==> src/rtl/cpu_pkg.sv <==
// Constants and types shared by the fetch and decode stages of the 16-bit CPU.
package cpu_pkg;

    localparam int          PC_W      = 16;
    localparam logic [15:0] NOP_INSTR = 16'h0000;
    localparam logic [3:0]  OP_HLT    = 4'hF;

    typedef enum logic {
        ST_RUN  = 1'b0,
        ST_HALT = 1'b1
    } fetch_state_e;

    typedef struct packed {
        logic [15:0]     instr;
        logic [PC_W-1:0] pc;
        logic            valid;
    } ifid_t;

    function automatic logic is_hlt(input logic [15:0] word);
        return word[15:12] == OP_HLT;
    endfunction

endpackage

==> src/rtl/ifid_reg.sv <==
// IF/ID pipeline register: load, hold on stall, or squash to a NOP bubble
// while keeping the last pc.
module ifid_reg
    import cpu_pkg::*;
(
    input  logic  clk,
    input  logic  rst_n,
    input  logic  i_hold,
    input  logic  i_squash,
    input  ifid_t i_next,
    output ifid_t o_q
);

    ifid_t r_q;

    // NOTE: state is updated only with non-blocking assignments so every
    // register samples its inputs as they were before the clock edge.
    always_ff @(posedge clk or negedge rst_n) begin
        if (!rst_n) begin
            r_q <= '{instr: NOP_INSTR, pc: '0, valid: 1'b0};
        end else if (i_squash) begin
            r_q.instr <= NOP_INSTR;
            r_q.valid <= 1'b0;
        end else if (!i_hold) begin
            r_q <= i_next;
        end
    end

    assign o_q = r_q;

endmodule

==> src/rtl/if_stage.sv <==
// Instruction-fetch stage: owns the PC, drives a 1-cycle synchronous imem,
// and feeds decode through the IF/ID register with stall, redirect and HLT.
module if_stage
    import cpu_pkg::*;
#(
    parameter logic [PC_W-1:0] RESET_PC = 16'h0000
) (
    input  logic            clk,
    input  logic            rst_n,
    input  logic            stall,
    input  logic            redirect,
    input  logic [PC_W-1:0] redirect_pc,
    output logic [PC_W-1:0] imem_addr,
    output logic            imem_rd,
    input  logic [15:0]     imem_data,
    output logic [15:0]     instr,
    output logic [PC_W-1:0] pc,
    output logic            valid,
    output logic            halted
);

    fetch_state_e    r_state;
    fetch_state_e    w_state_next;
    logic [PC_W-1:0] r_fetch_pc;
    logic [PC_W-1:0] r_pend_pc;
    logic            r_pend_valid;
    logic            w_hlt_in;
    logic            w_squash;
    ifid_t           w_ifid_next;
    ifid_t           w_ifid_q;

    assign w_hlt_in = r_pend_valid && is_hlt(imem_data);

    always_ff @(posedge clk or negedge rst_n) begin
        if (!rst_n) r_state <= ST_RUN;
        else        r_state <= w_state_next;
    end

    // NOTE: every combinational output gets a default first so no path
    // through the block leaves it unassigned and infers a latch.
    always_comb begin
        w_state_next = r_state;
        if (redirect)
            w_state_next = ST_RUN;
        else if (!stall && r_state == ST_RUN && w_hlt_in)
            w_state_next = ST_HALT;
    end

    always_comb begin
        imem_rd = redirect || (r_state == ST_RUN);
        halted  = (r_state == ST_HALT);
    end

    // While stalled, re-read the pending address so its data is still on
    // imem_data when the stall releases.
    always_comb begin
        imem_addr = r_fetch_pc;
        if (redirect)
            imem_addr = redirect_pc;
        else if (stall)
            imem_addr = r_pend_pc;
    end

    always_ff @(posedge clk or negedge rst_n) begin
        if (!rst_n) begin
            r_fetch_pc   <= RESET_PC;
            r_pend_pc    <= RESET_PC;
            r_pend_valid <= 1'b0;
        end else if (redirect) begin
            r_fetch_pc   <= redirect_pc + 1'b1;
            r_pend_pc    <= redirect_pc;
            r_pend_valid <= 1'b1;
        end else if (!stall && r_state == ST_RUN) begin
            r_fetch_pc   <= r_fetch_pc + 1'b1;
            r_pend_pc    <= r_fetch_pc;
            r_pend_valid <= !w_hlt_in;
        end
    end

    assign w_ifid_next = '{
        instr: r_pend_valid ? imem_data : NOP_INSTR,
        pc:    r_pend_pc,
        valid: r_pend_valid
    };

    assign w_squash = redirect || (r_state == ST_HALT && !stall);

    ifid_reg u_ifid_reg (
        .clk      (clk),
        .rst_n    (rst_n),
        .i_hold   (stall),
        .i_squash (w_squash),
        .i_next   (w_ifid_next),
        .o_q      (w_ifid_q)
    );

    assign instr = w_ifid_q.instr;
    assign pc    = w_ifid_q.pc;
    assign valid = w_ifid_q.valid;

endmodule

==> config.mk <==
export PLATFORM = asap7
export DESIGN_NAME = if_stage
export DESIGN_NICKNAME = d
export VERILOG_FILES = /design/src/rtl/cpu_pkg.sv /design/src/rtl/ifid_reg.sv /design/src/rtl/if_stage.sv
export SDC_FILE = /design/constraint.sdc
export NUM_CORES = 1
export LEC_CHECK = 0
export BUFFER_PORTS_ARGS = -buffer_cell BUFx3_ASAP7_75t_R
export CORE_MARGIN = 1
export CORE_UTILIZATION = 45
export CORNER = BC
export CTS_CLUSTER_DIAMETER = 8
export DETAILED_ROUTE_END_ITERATION = 6
export PLACE_DENSITY = 0.78
export SLEW_MARGIN = 5
export SYNTH_ARGS = -nofsm -noshare
export SYNTH_HDL_FRONTEND = slang
export SYNTH_SLANG_ARGS = --single-unit
export TNS_END_PERCENT = 10
==> constraint.sdc <==
# times in ps, capacitances in fF
create_clock -name clk -period 370 [get_ports clk]
set_clock_uncertainty 5 [all_clocks]
set_input_delay 55.5 -clock clk [delete_from_list [all_inputs] [get_ports clk]]
set_output_delay 55.5 -clock clk [all_outputs]
set_load 1 [all_outputs]
==> run_results.csv, run 1 <==
group,metric,value,unit
global_routing,grt_pass1_wl,1.859,mm
detailed_routing,routed_wl,1.141,mm
synthesis,syn-mean-instance-area,0.1416,um2
sta,finalHoldViolations,0,
clock_network,cts.repair.resized,0,
setup_path,crit_slowest_cell,"INVx1",
clock_network,h-tree-depth,3,
floorplanning,die_w,13.12,um
clock_network,cts-buffers-inserted,9,
hold_path,hold_path.class,"in2async",
detailed_routing,drt_iter0_markers,129,
sta,max-slew-margin-rel,36.41,%
floorplanning,ioPinCount,87,
final_layout,n_antenna_cell,0,
setup_path,arrival,235,ps
setup_path,critical-path-top-delay-family,"buffers and inverters",
setup_path,rrSetupSlack,134,ps
setup_path,timing.critical_path.buf_inv,3,
power_and_ir_drop,total_power,706.6,uW
detailed_routing,antenna_left,0,
setup_path,reg2reg_depth,5,
global_routing,grt_usage,8.194,%
power_and_ir_drop,power.density,10300,nW/um2
floorplanning,core_area,119.6,um2
detailed_routing,wire_per_inst,1.840,um
floorplanning,die-area,172.2,um2
setup_path,crit_start,"redirect",
placement,place_ws,80.77,ps
placement,io_buffer_count,86,
setup_path,cp-end-kind,"output pin",
setup_path,endpoint,"imem_addr[9]",
setup_path,crit_type,"in2out",
detailed_routing,wl_m2,442,um
detailed_routing,dr_wl_m4,104,um
synthesis,synth_cells,393,
power_and_ir_drop,p_leak,0.03468,uW
setup_path,rr_endpoint,"r_fetch_pc[12]",
placement,dpl.hpwl,846.3,um
setup_path,reg2reg_from,"r_fetch_pc[1]",
detailed_routing,vias,4141,
setup_path,path_common_cell,"BUFx3",
sta,max_slew.worst_pin.slew,203.5,ps
detailed_routing,maxUsedRoutingLayer,"M5",
setup_path,cp_max_fo,27,
clock_network,cts_setup_buffers,0,
global_routing,grt_pass1_vias,3875,
sta,maxSlewViolCount,0,
global_routing,grt_start_max_net_pins,68,
setup_path,worst_ep_required_time,310,ps
placement,gp_congestion,0.5538,
synthesis,synthFlopType,"DFFASRHQNx1",
synthesis,yosysUniqueCellTypes,28,
setup_path,cp-start-kind,"input port",
sta,rsz0062_at_grt,"false",
clock_network,cts_tree,"built",
detailed_routing,via_per_inst,6.679,
synthesis,ys_warn_count,1,
sta,fin_crit,295.1,ps
detailed_routing,drc,0,
setup_path,crit_path_cell_trace,"BUFx3 -> INVx1 -> OA211x2 -> AO21x1 -> BUFx3",
synthesis,synthArstFlopShare,100.0,%
synthesis,ys_ff_latch,67,
setup_path,cpPeakStageDelay,60,ps
job,cap_violations,0,
clock_network,clock_sink_count,67,
final_layout,finalNetCount,571,
sta,setup_viol,0,
sta,period_share,79.76,%
setup_path,cp.depth,5,
synthesis,synthesis.area,55.67,um2
final_layout,layout_commonest_cell,"BUFx3",
final_layout,syn2layout_area_growth,23.21,%
power_and_ir_drop,irDropWorstVdd,0.004604,V
synthesis,ys_seq_area_share,45.63,%
sta,max_freq,3.389,GHz
detailed_routing,m3_length,538,um
final_layout,drive_above_1_share,37.96,%
sta,setup_tns,0,ps
final_layout,final_cell_mix,"BUFx3 (88), DFFASRHQNx1 (67), TIEHIx1 (67), INVx1 (46), NAND2x1 (41)",
floorplanning,dieHeight,13.12,um
clock_network,clock_latency,46,ps
outcome,outcome,"finished clean",
final_layout,fillers,640,
floorplanning,rows,40,
clock_network,cts-root-buf,"BUFx4",
clock_network,clk_pin_slew,17,ps
global_routing,overflow,0,
detailed_routing,dr.pass1.iters,4,
clock_network,postCtsHoldBufs,0,
clock_network,clk_path_buf_depth,2,
floorplanning,start_util,46.56,%
sta,fin_ws,74.89,ps
per-stage QoR:
| step | cells | instance area (um2) | utilization (%) | hold WS [ps] |
|---|---|---|---|---|
| global placement | 604 | 66.78 | 55.85 | 33.28 |
| CTS | 620 | 68.58 | 57.37 | 12.01 |
| detailed placement | 604 | 66.78 | 55.85 | 34.66 |
| floorplan | 459 | 58.55 | - | 32.25 |
| finish | 620 | 68.58 | 57.37 | 12.46 |
| global route | 620 | 68.58 | 57.37 | 10.25 |
registers in the layout (all words and copies together) (netlist names):
| register | flops |
|---|---|
| halted | 1 |
| r_fetch_pc | 16 |
| r_pend_pc | 16 |
| r_pend_valid | 1 |
| u_ifid_reg.o_q | 33 |
worst reg2reg max path, stage delays in order (launching register included):
cell	delay, ps
DFFASRHQNx1	52
OR3x1	31
AO222x2	46
OR5x1	41
OR3x1	24
XOR2x2	25
layout make-up:
type	instances	area (um2)	share of cell area (%)
Timing Repair Buffer	90	7.990	11.65
Sequential cell	67	25.40	37.03
Multi-Input combinational cell	254	26.11	38.07
Inverter	46	2.012	2.934
Clock buffer	13	1.575	2.296
Tie cell	67	2.931	4.273
Clock inverter	3	0.2333	0.3401
Tap cell	80	2.333	3.401
worst min-delay path by stage:
| stage | start | endpoint | slack [ps] |
|---|---|---|---|
| 6_report | rst_n | u_ifid_reg.o_q[20] | 12 |
| 5_1_grt | imem_data[9] | u_ifid_reg.o_q[26] | 10 |
| 4_1_cts | imem_data[9] | u_ifid_reg.o_q[26] | 12 |
| 3_5_place_dp | r_pend_valid | r_pend_valid | 35 |
| 3_3_place_gp | r_pend_valid | r_pend_valid | 33 |
| 2_1_floorplan | r_pend_valid | r_pend_valid | 32 |
cells in the mapped netlist (all sizes together) (5+ instances only):
cell,instances,area share [%]
OR2,7,1.1
OA21,38,7.0
OA211,8,1.7
XNOR2,5,1.4
BUF,25,3.8
AO32,18,3.8
INV,46,3.6
NAND2,41,6.4
NOR2,9,1.4
AO21,28,4.4
AOI21,13,2.7
AND2,29,4.6
OAI21,19,4.0
OR3,15,2.4
XOR2,8,2.3
DFFASRHQN,67,46
kinds of logic after synthesis:
kind of cell | share of synthesized area, %
buf+inv | 7.386
compound gates | 24.93
xor+xnor | 3.745
other cells | 0.07858
simple gates | 18.23
flops | 45.63
per-layer routing:
| layer | global-route usage [%] | up-vias |
|---|---|---|
| M2 | 19.88 | 2244 |
| M7 | 0 | - |
| M4 | 2.215 | 65 |
| M6 | 0 | 0 |
| M1 | - | 1543 |
| M3 | 14.91 | 289 |
| M5 | 3.518 | 0 |
power breakdown:
part,total [uW],switching [uW],internal (uW),leakage (uW)
Combinational,212,97.9,114,0.0255
Clock,206,98.3,108,0.00142
Sequential,288,28.2,260,0.00777
No activity file was read; power rests on OpenSTA's default activity.
==> run 2: changes to the inputs <==
ABC_AREA = 1   (was not set)
PLACE_DENSITY = 0.8   (was 0.78)
clock period = 270 ps   (was 370 ps; I/O delays follow)
==> run 2 against run 1 <==
  * Non-clock buffer count rose by 8
  * Wire length grew 6.3%
  * Clock-buffer cell count shrank 4
  * Sequential share of layout area is 2.2 points lower
  * Cell count is 10% higher
  * Global-route usage up 0.23 points
  * Sequential power up 32%
  * First-iteration DRC count is 9.3% lower
  * Hold slack worse by 9.8 ps
  * Power is 31% higher
  * Critical endpoint is now imem_addr[13]
  * Largest power group unchanged
  * Highest routed layer unchanged
==> run_results.csv, run 2 <==
group,metric,value,unit
final_layout,postLayoutCoreUtil,56.14,%
setup_path,cp-start-kind,"input port",
setup_path,rr_endpoint,"r_fetch_pc[12]",
final_layout,final_cell_mix,"BUFx3 (95), NOR2x1 (78), DFFASRHQNx1 (67), TIEHIx1 (67), INVx1 (65)",
detailed_routing,vias,4321,
detailed_routing,via_per_inst,6.317,
placement,dpl.hpwl,943,um
setup_path,reg2reg_from,"r_fetch_pc[9]",
synthesis,ys_ff_latch,67,
global_routing,grt_pass1_wl,1.958,mm
synthesis,yosysUniqueCellTypes,32,
power_and_ir_drop,p_comb_share,33.6,%
synthesis,synth_area_leaders,"DFFASRHQNx1 (43%), NOR2x1 (11%), AO21x1 (8.8%), NAND2x1 (6.1%), INVx1 (4.8%)",
setup_path,crit_type,"in2out",
power_and_ir_drop,p_leak,0.03458,uW
setup_path,cp-end-kind,"output pin",
power_and_ir_drop,power.density,12730,nW/um2
synthesis,synthSimpleGateAreaFrac,27.53,%
synthesis,synth_cells,444,
sta,finalHoldViolations,0,
global_routing,grt_pass1_vias,4093,
setup_path,crit_path_cell_trace,"BUFx3 -> BUFx6f -> INVx1 -> AO21x1 -> AO22x1 -> BUFx3",
clock_network,cts_tree,"built",
setup_path,path_common_cell,"BUFx3",
detailed_routing,dr.pass1.iters,4,
clock_network,clk_path_buf_depth,2,
hold_path,holdPathEnd,"u_ifid_reg.o_q[17]",
power_and_ir_drop,p_sw_share,37.24,%
synthesis,syn-mean-instance-area,0.1346,um2
final_layout,multiInputGateArea,28.97,um2
floorplanning,dieHeight,13.52,um
clock_network,cts-root-buf,"BUFx4",
job,cap_violations,0,
final_layout,layout_commonest_cell,"BUFx3",
detailed_routing,dr_wl_m4,111,um
final_layout,drive_above_1_share,25.50,%
clock_network,h-tree-depth,3,
setup_path,cpPeakStageDelay,31,ps
sta,setup_tns,0,ps
setup_path,crit_start,"redirect",
final_layout,syn2layout_area_growth,21.99,%
floorplanning,die_w,13.52,um
setup_path,arrival,198,ps
floorplanning,start_util,46.02,%
detailed_routing,drc,0,
floorplanning,ioPinCount,87,
synthesis,synthFlopType,"DFFASRHQNx1",
placement,gp_congestion,0.5807,
outcome,outcome,"finished clean",
clock_network,cts-buffers-inserted,9,
clock_network,clock_latency,47,ps
detailed_routing,wire_per_inst,1.773,um
synthesis,synth_top_area_share,42.51,%
sta,max_freq,4.107,GHz
global_routing,overflow,0,
detailed_routing,m3_length,608,um
setup_path,worst_ep_required_time,225,ps
power_and_ir_drop,irDropWorstVdd,0.003865,V
final_layout,finalNetCount,632,
synthesis,synth_commonest_cells,"NOR2x1 (78), DFFASRHQNx1 (67), INVx1 (65)",
synthesis,synthArstFlopShare,100.0,%
synthesis,synth_compound_area_share,19.84,%
sta,max_slew.worst_pin.slew,163.3,ps
final_layout,n_antenna_cell,0,
floorplanning,rows,42,
clock_network,postCtsHoldBufs,0,
sta,maxSlewViolCount,0,
sta,setup_viol,0,
global_routing,grt_start_max_net_pins,68,
sta,period_share,90.18,%
detailed_routing,wl_m2,435,um
sta,max-slew-margin-rel,48.97,%
floorplanning,core_area,129.8,um2
setup_path,cp_max_fo,19,
synthesis,synth-adder-area-share,0,%
synthesis,yosysMostFrequentCell,"NOR2x1",
clock_network,clock_sink_count,67,
power_and_ir_drop,p_int,582.4,uW
clock_network,cts.repair.resized,0,
sta,fin_crit,243.5,ps
detailed_routing,maxUsedRoutingLayer,"M5",
floorplanning,die-area,182.8,um2
synthesis,ys_warn_count,1,
clock_network,clk_pin_slew,17,ps
final_layout,largest_register_ffs,33,
power_and_ir_drop,pwr-share-seq,41.0,%
setup_path,rrSetupSlack,72,ps
sta,rsz0062_at_grt,"false",
placement,io_buffer_count,86,
synthesis,synth_comb_area_leader,"simple AND/OR/NAND/NOR gates",
power_and_ir_drop,p_clk_share,25.5,%
hold_path,hold_depth,2,
detailed_routing,antenna_left,0,
hold_path,min-delay-start,"imem_data[0]",
power_and_ir_drop,p_sw,345.6,uW
setup_path,crit_slowest_cell,"INVx1",
detailed_routing,drt_iter0_markers,117,
global_routing,grt_usage,8.421,%
synthesis,ys_seq_area_share,42.51,%
setup_path,reg2reg_depth,7,
hold_path,hold_path.class,"in2reg",
final_layout,fillers,673,
synthesis,synth_xor_area_share,1.122,%
detailed_routing,routed_wl,1.213,mm
clock_network,cts_setup_buffers,0,
synthesis,synth_top_area_cell,"DFFASRHQNx1",
synthesis,synthesis.area,59.75,um2
final_layout,register_area,25.40,um2
[run 2: changes by cell type after synthesis, moves of 6 or more]
cell	before	now
OA211x2	8	0
NAND3x1	3	10
XOR2x2	8	2
OR3x1	14	1
INVx1	46	65
AO21x1	28	60
OA21x2	38	2
AOI21x1	13	7
OR2x2	7	1
NAND2x2	0	10
NOR2x1	9	78
AND2x2	29	16
[run 2: worst max-delay path: cells and delay by family]
| kind | cells | cell delay, ps |
|---|---|---|
| AO/OA/AOI/OAI | 2 | 45 |
| buffers and inverters | 4 | 103 |
[run 2: logic make-up (layout without fill, tap and decap cells)]
group | count (synthesis) | in the layout
XOR/XNOR | 4 | 4
flip-flops | 67 | 67
AO/OA/AOI/OAI | 115 | 115
AND/OR/NAND/NOR | 167 | 167
other | 1 | 67
buffers and inverters | 90 | 180
[run 2: worst max path at each step]
| stage | endpoint | slack [ps] | cells after the start |
|---|---|---|---|
| CTS | imem_addr[13] | 29 | 6 |
| global placement | r_fetch_pc[12] | 29 | 9 |
| finish | imem_addr[13] | 27 | 6 |
| floorplan | imem_addr[15] | 59 | 7 |
| detailed placement | r_fetch_pc[12] | 25 | 9 |
| global route | imem_addr[13] | 23 | 6 |
[run 2: routing by layer]
metal,vias to the layer above,track usage (%)
M7,-,0
M6,0,0
M5,0,3.509
M4,71,1.921
M3,269,17.04
M2,2327,18.80
M1,1654,-
[run 2: stage by stage]
| stage | instances | hold WS [ps] | cell area (um2) | setup WS, ps | total power, uW |
|---|---|---|---|---|---|
| 2_1_floorplan | 510 | 18.60 | 62.64 | 59.36 | 604.5 |
| 3_3_place_gp | 669 | 34.72 | 71.47 | 28.86 | 695.8 |
| 3_5_place_dp | 669 | 34.77 | 71.47 | 25.03 | 698.4 |
| 4_1_cts | 684 | 1.411 | 72.89 | 28.55 | 931.1 |
| 5_1_grt | 684 | 0.04193 | 72.89 | 23.37 | 960.2 |
| 6_report | 684 | 2.627 | 72.89 | 26.52 | 928.0 |
[run 2: power groups by stage]
stage	Combinational [uW]	Sequential, uW	Clock [uW]
2_1_floorplan	222	383	0
3_3_place_gp	309	387	0
4_1_cts	312	380	239
6_report	311	380	236
5_1_grt	327	383	251
3_5_place_dp	311	388	0
[run 2: cell type report]
| cell class | instances | area share, % |
|---|---|---|
| clock inverters | 6 | 0.6801 |
| repair buffers | 98 | 12.00 |
| flip-flops and latches | 67 | 34.85 |
| tie cells | 67 | 4.021 |
| inverters | 67 | 4.081 |
| clock buffers | 9 | 1.260 |
| multi-input cells | 286 | 39.75 |
| well taps | 84 | 3.361 |
==> run 3: changes to the inputs <==
BUFFER_PORTS_ARGS = not set   (was -buffer_cell BUFx3_ASAP7_75t_R)
CTS_BUF_LIST = BUFx16f_ASAP7_75t_R   (was not set)
DONT_BUFFER_PORTS = 1   (was not set)
PLACE_DENSITY = 0.73   (was 0.8)
==> run 3 against run 2 <==
  * Setup slack improved by 38 ps
  * Cell count is 13% lower
  * Hold slack gained 0.54 ps
  * Sequential share of layout area rose by 2.9 points
  * Core utilization decreased by 4.3 points
  * Die area did not move
  * Clock-buffer cell count unchanged
  * Combinational power down 25%
  * Sequential cell count unchanged
  * Non-clock buffer count decreased by 92
  * Power grew 21%
==> run_results.csv, run 3 (synthesis gave the netlist of run 2 again) <==
group,metric,value,unit
outcome,outcome,"finished clean",
detailed_routing,dr.pass1.iters,4,
final_layout,final_cell_mix,"NOR2x1 (78), DFFASRHQNx1 (67), TIEHIx1 (67), INVx1 (65), AO21x1 (60)",
floorplanning,die-area,182.8,um2
setup_path,crit_slowest_cell,"NOR2x1",
setup_path,cp_max_fo,28,
clock_network,clock_sink_count,67,
setup_path,timing.critical_path.buf_inv,1,
hold_path,min-delay-start,"imem_data[0]",
setup_path,worst_ep_required_time,225,ps
final_layout,drive_above_1_share,12.18,%
sta,fin_crit,205.4,ps
hold_path,hold_path.class,"in2reg",
sta,setup_viol,0,
setup_path,cp-start-kind,"input port",
clock_network,cts_setup_buffers,0,
setup_path,cpPeakStageDelay,42,ps
detailed_routing,via_per_inst,6.600,
setup_path,crit_type,"in2out",
clock_network,cts-buffers-inserted,9,
sta,maxSlewViolCount,0,
clock_network,clk_pin_slew,9,ps
placement,dpl.hpwl,878.6,um
setup_path,cp.depth,4,
sta,rsz0062_at_grt,"false",
global_routing,grt_pass1_wl,1.849,mm
floorplanning,die_w,13.52,um
global_routing,grt_pass1_vias,3642,
placement,gp_congestion,0.5504,
floorplanning,start_util,46.02,%
final_layout,layout_commonest_cell,"NOR2x1",
final_layout,n_antenna_cell,0,
clock_network,clock_latency,38,ps
power_and_ir_drop,total_power,1125,uW
sta,max-slew-margin-rel,20.29,%
setup_path,reg2reg_from,"r_fetch_pc[9]",
detailed_routing,routed_wl,1.166,mm
setup_path,rrSetupSlack,75,ps
setup_path,crit_start,"stall",
setup_path,rr_endpoint,"r_fetch_pc[14]",
power_and_ir_drop,irDropWorstVdd,0.004820,V
detailed_routing,drc,0,
sta,finalHoldViolations,0,
floorplanning,core_area,129.8,um2
floorplanning,rows,42,
setup_path,cp-end-kind,"output pin",
placement,io_buffer_count,0,
global_routing,overflow,0,
clock_network,clk_path_buf_depth,2,
detailed_routing,wire_per_inst,1.966,um
setup_path,arrival,160,ps
setup_path,critical-path-top-delay-family,"compound AO/OA/AOI/OAI gates",
sta,max_slew.worst_pin.slew,255.1,ps
final_layout,largest_register_ffs,33,
clock_network,cts_tree,"built",
final_layout,finalNetCount,540,
detailed_routing,drt_iter0_markers,116,
final_layout,syn2layout_area_growth,12.57,%
sta,max_freq,4.869,GHz
power_and_ir_drop,p_leak,0.03051,uW
hold_path,holdPathEnd,"u_ifid_reg.o_q[17]",
clock_network,h-tree-depth,3,
hold_path,hold_depth,1,
clock_network,cts-root-buf,"BUFx16f",
job,cap_violations,0,
floorplanning,dieHeight,13.52,um
detailed_routing,vias,3914,
floorplanning,ioPinCount,87,
global_routing,grt_usage,8.106,%
power_and_ir_drop,power.density,16720,nW/um2
setup_path,crit_path_cell_trace,"INVx1 -> NOR2x1 -> OA22x2 -> AO21x1",
global_routing,grt_start_max_net_pins,68,
detailed_routing,antenna_left,0,
sta,period_share,76.06,%
sta,setup_tns,0,ps
setup_path,reg2reg_depth,8,
[run 3: report_power, final]
part	switching [uW]	internal (uW)	total, uW
registers	35.6	348	383
logic	141	92.1	234
clock network	190	318	508
[run 3: worst max-delay path by stage]
stage / slack [ps] / end
6_report: 65 / imem_addr[15]
4_1_cts: 72 / imem_addr[15]
3_5_place_dp: 70 / r_fetch_pc[4]
2_1_floorplan: 59 / imem_addr[15]
3_3_place_gp: 73 / r_fetch_pc[12]
5_1_grt: 62 / imem_addr[15]
[run 3: layout make-up]
class / count / area (um2)
tie cells: 67 / 2.931
clock buffers: 9 / 2.887
multi-input cells: 286 / 28.97
fillers: 662 / 62.56
repair buffers: 6 / 0.6269
flip-flops and latches: 67 / 25.40
well taps: 84 / 2.449
clock inverters: 7 / 1.021
inverters: 67 / 2.974
[run 3: repair_timing]
item,in CTS,in global routing
endpoints found under the hold margin,67,0
resized for setup,0,0
hold buffers,1,0
[run 3: per-stage QoR]
step                instances  util [%]  hold WS (ps)  worst slack (ps)  area [um2]
finish                    593     51.81         3.163             64.64       67.26
global route              593     51.81        0.9296             61.67       67.26
CTS                       593     51.81        0.4095             71.95       67.26
detailed placement        576     48.74         25.59             70.29       63.28
global placement          576     48.74         24.08             72.84       63.28
floorplan                 510         -         18.60             59.36       62.64
[run 3: routing by layer]
layer | vias up | GRT usage, % | wire (um) | part of all wire, %
M6 | 0 | 0 | 0 | 0
M3 | 246 | 15.88 | 560 | 48
M1 | 1471 | - | - | -
M5 | 0 | 3.255 | 67 | 5.7
M2 | 2128 | 17.90 | 428 | 37
M7 | - | 0 | 0 | 0
M4 | 69 | 2.848 | 109 | 9.3
[run 3: worst reg2reg max path, stage by stage (launching register included)]
cell	delay, ps
DFFASRHQNx1	51
NOR2x1	18
NOR2x1	19
NOR2x1	25
NAND2x2	20
NOR2x2	13
NAND2x1	10
AOI21x1	9
NAND2x1	10
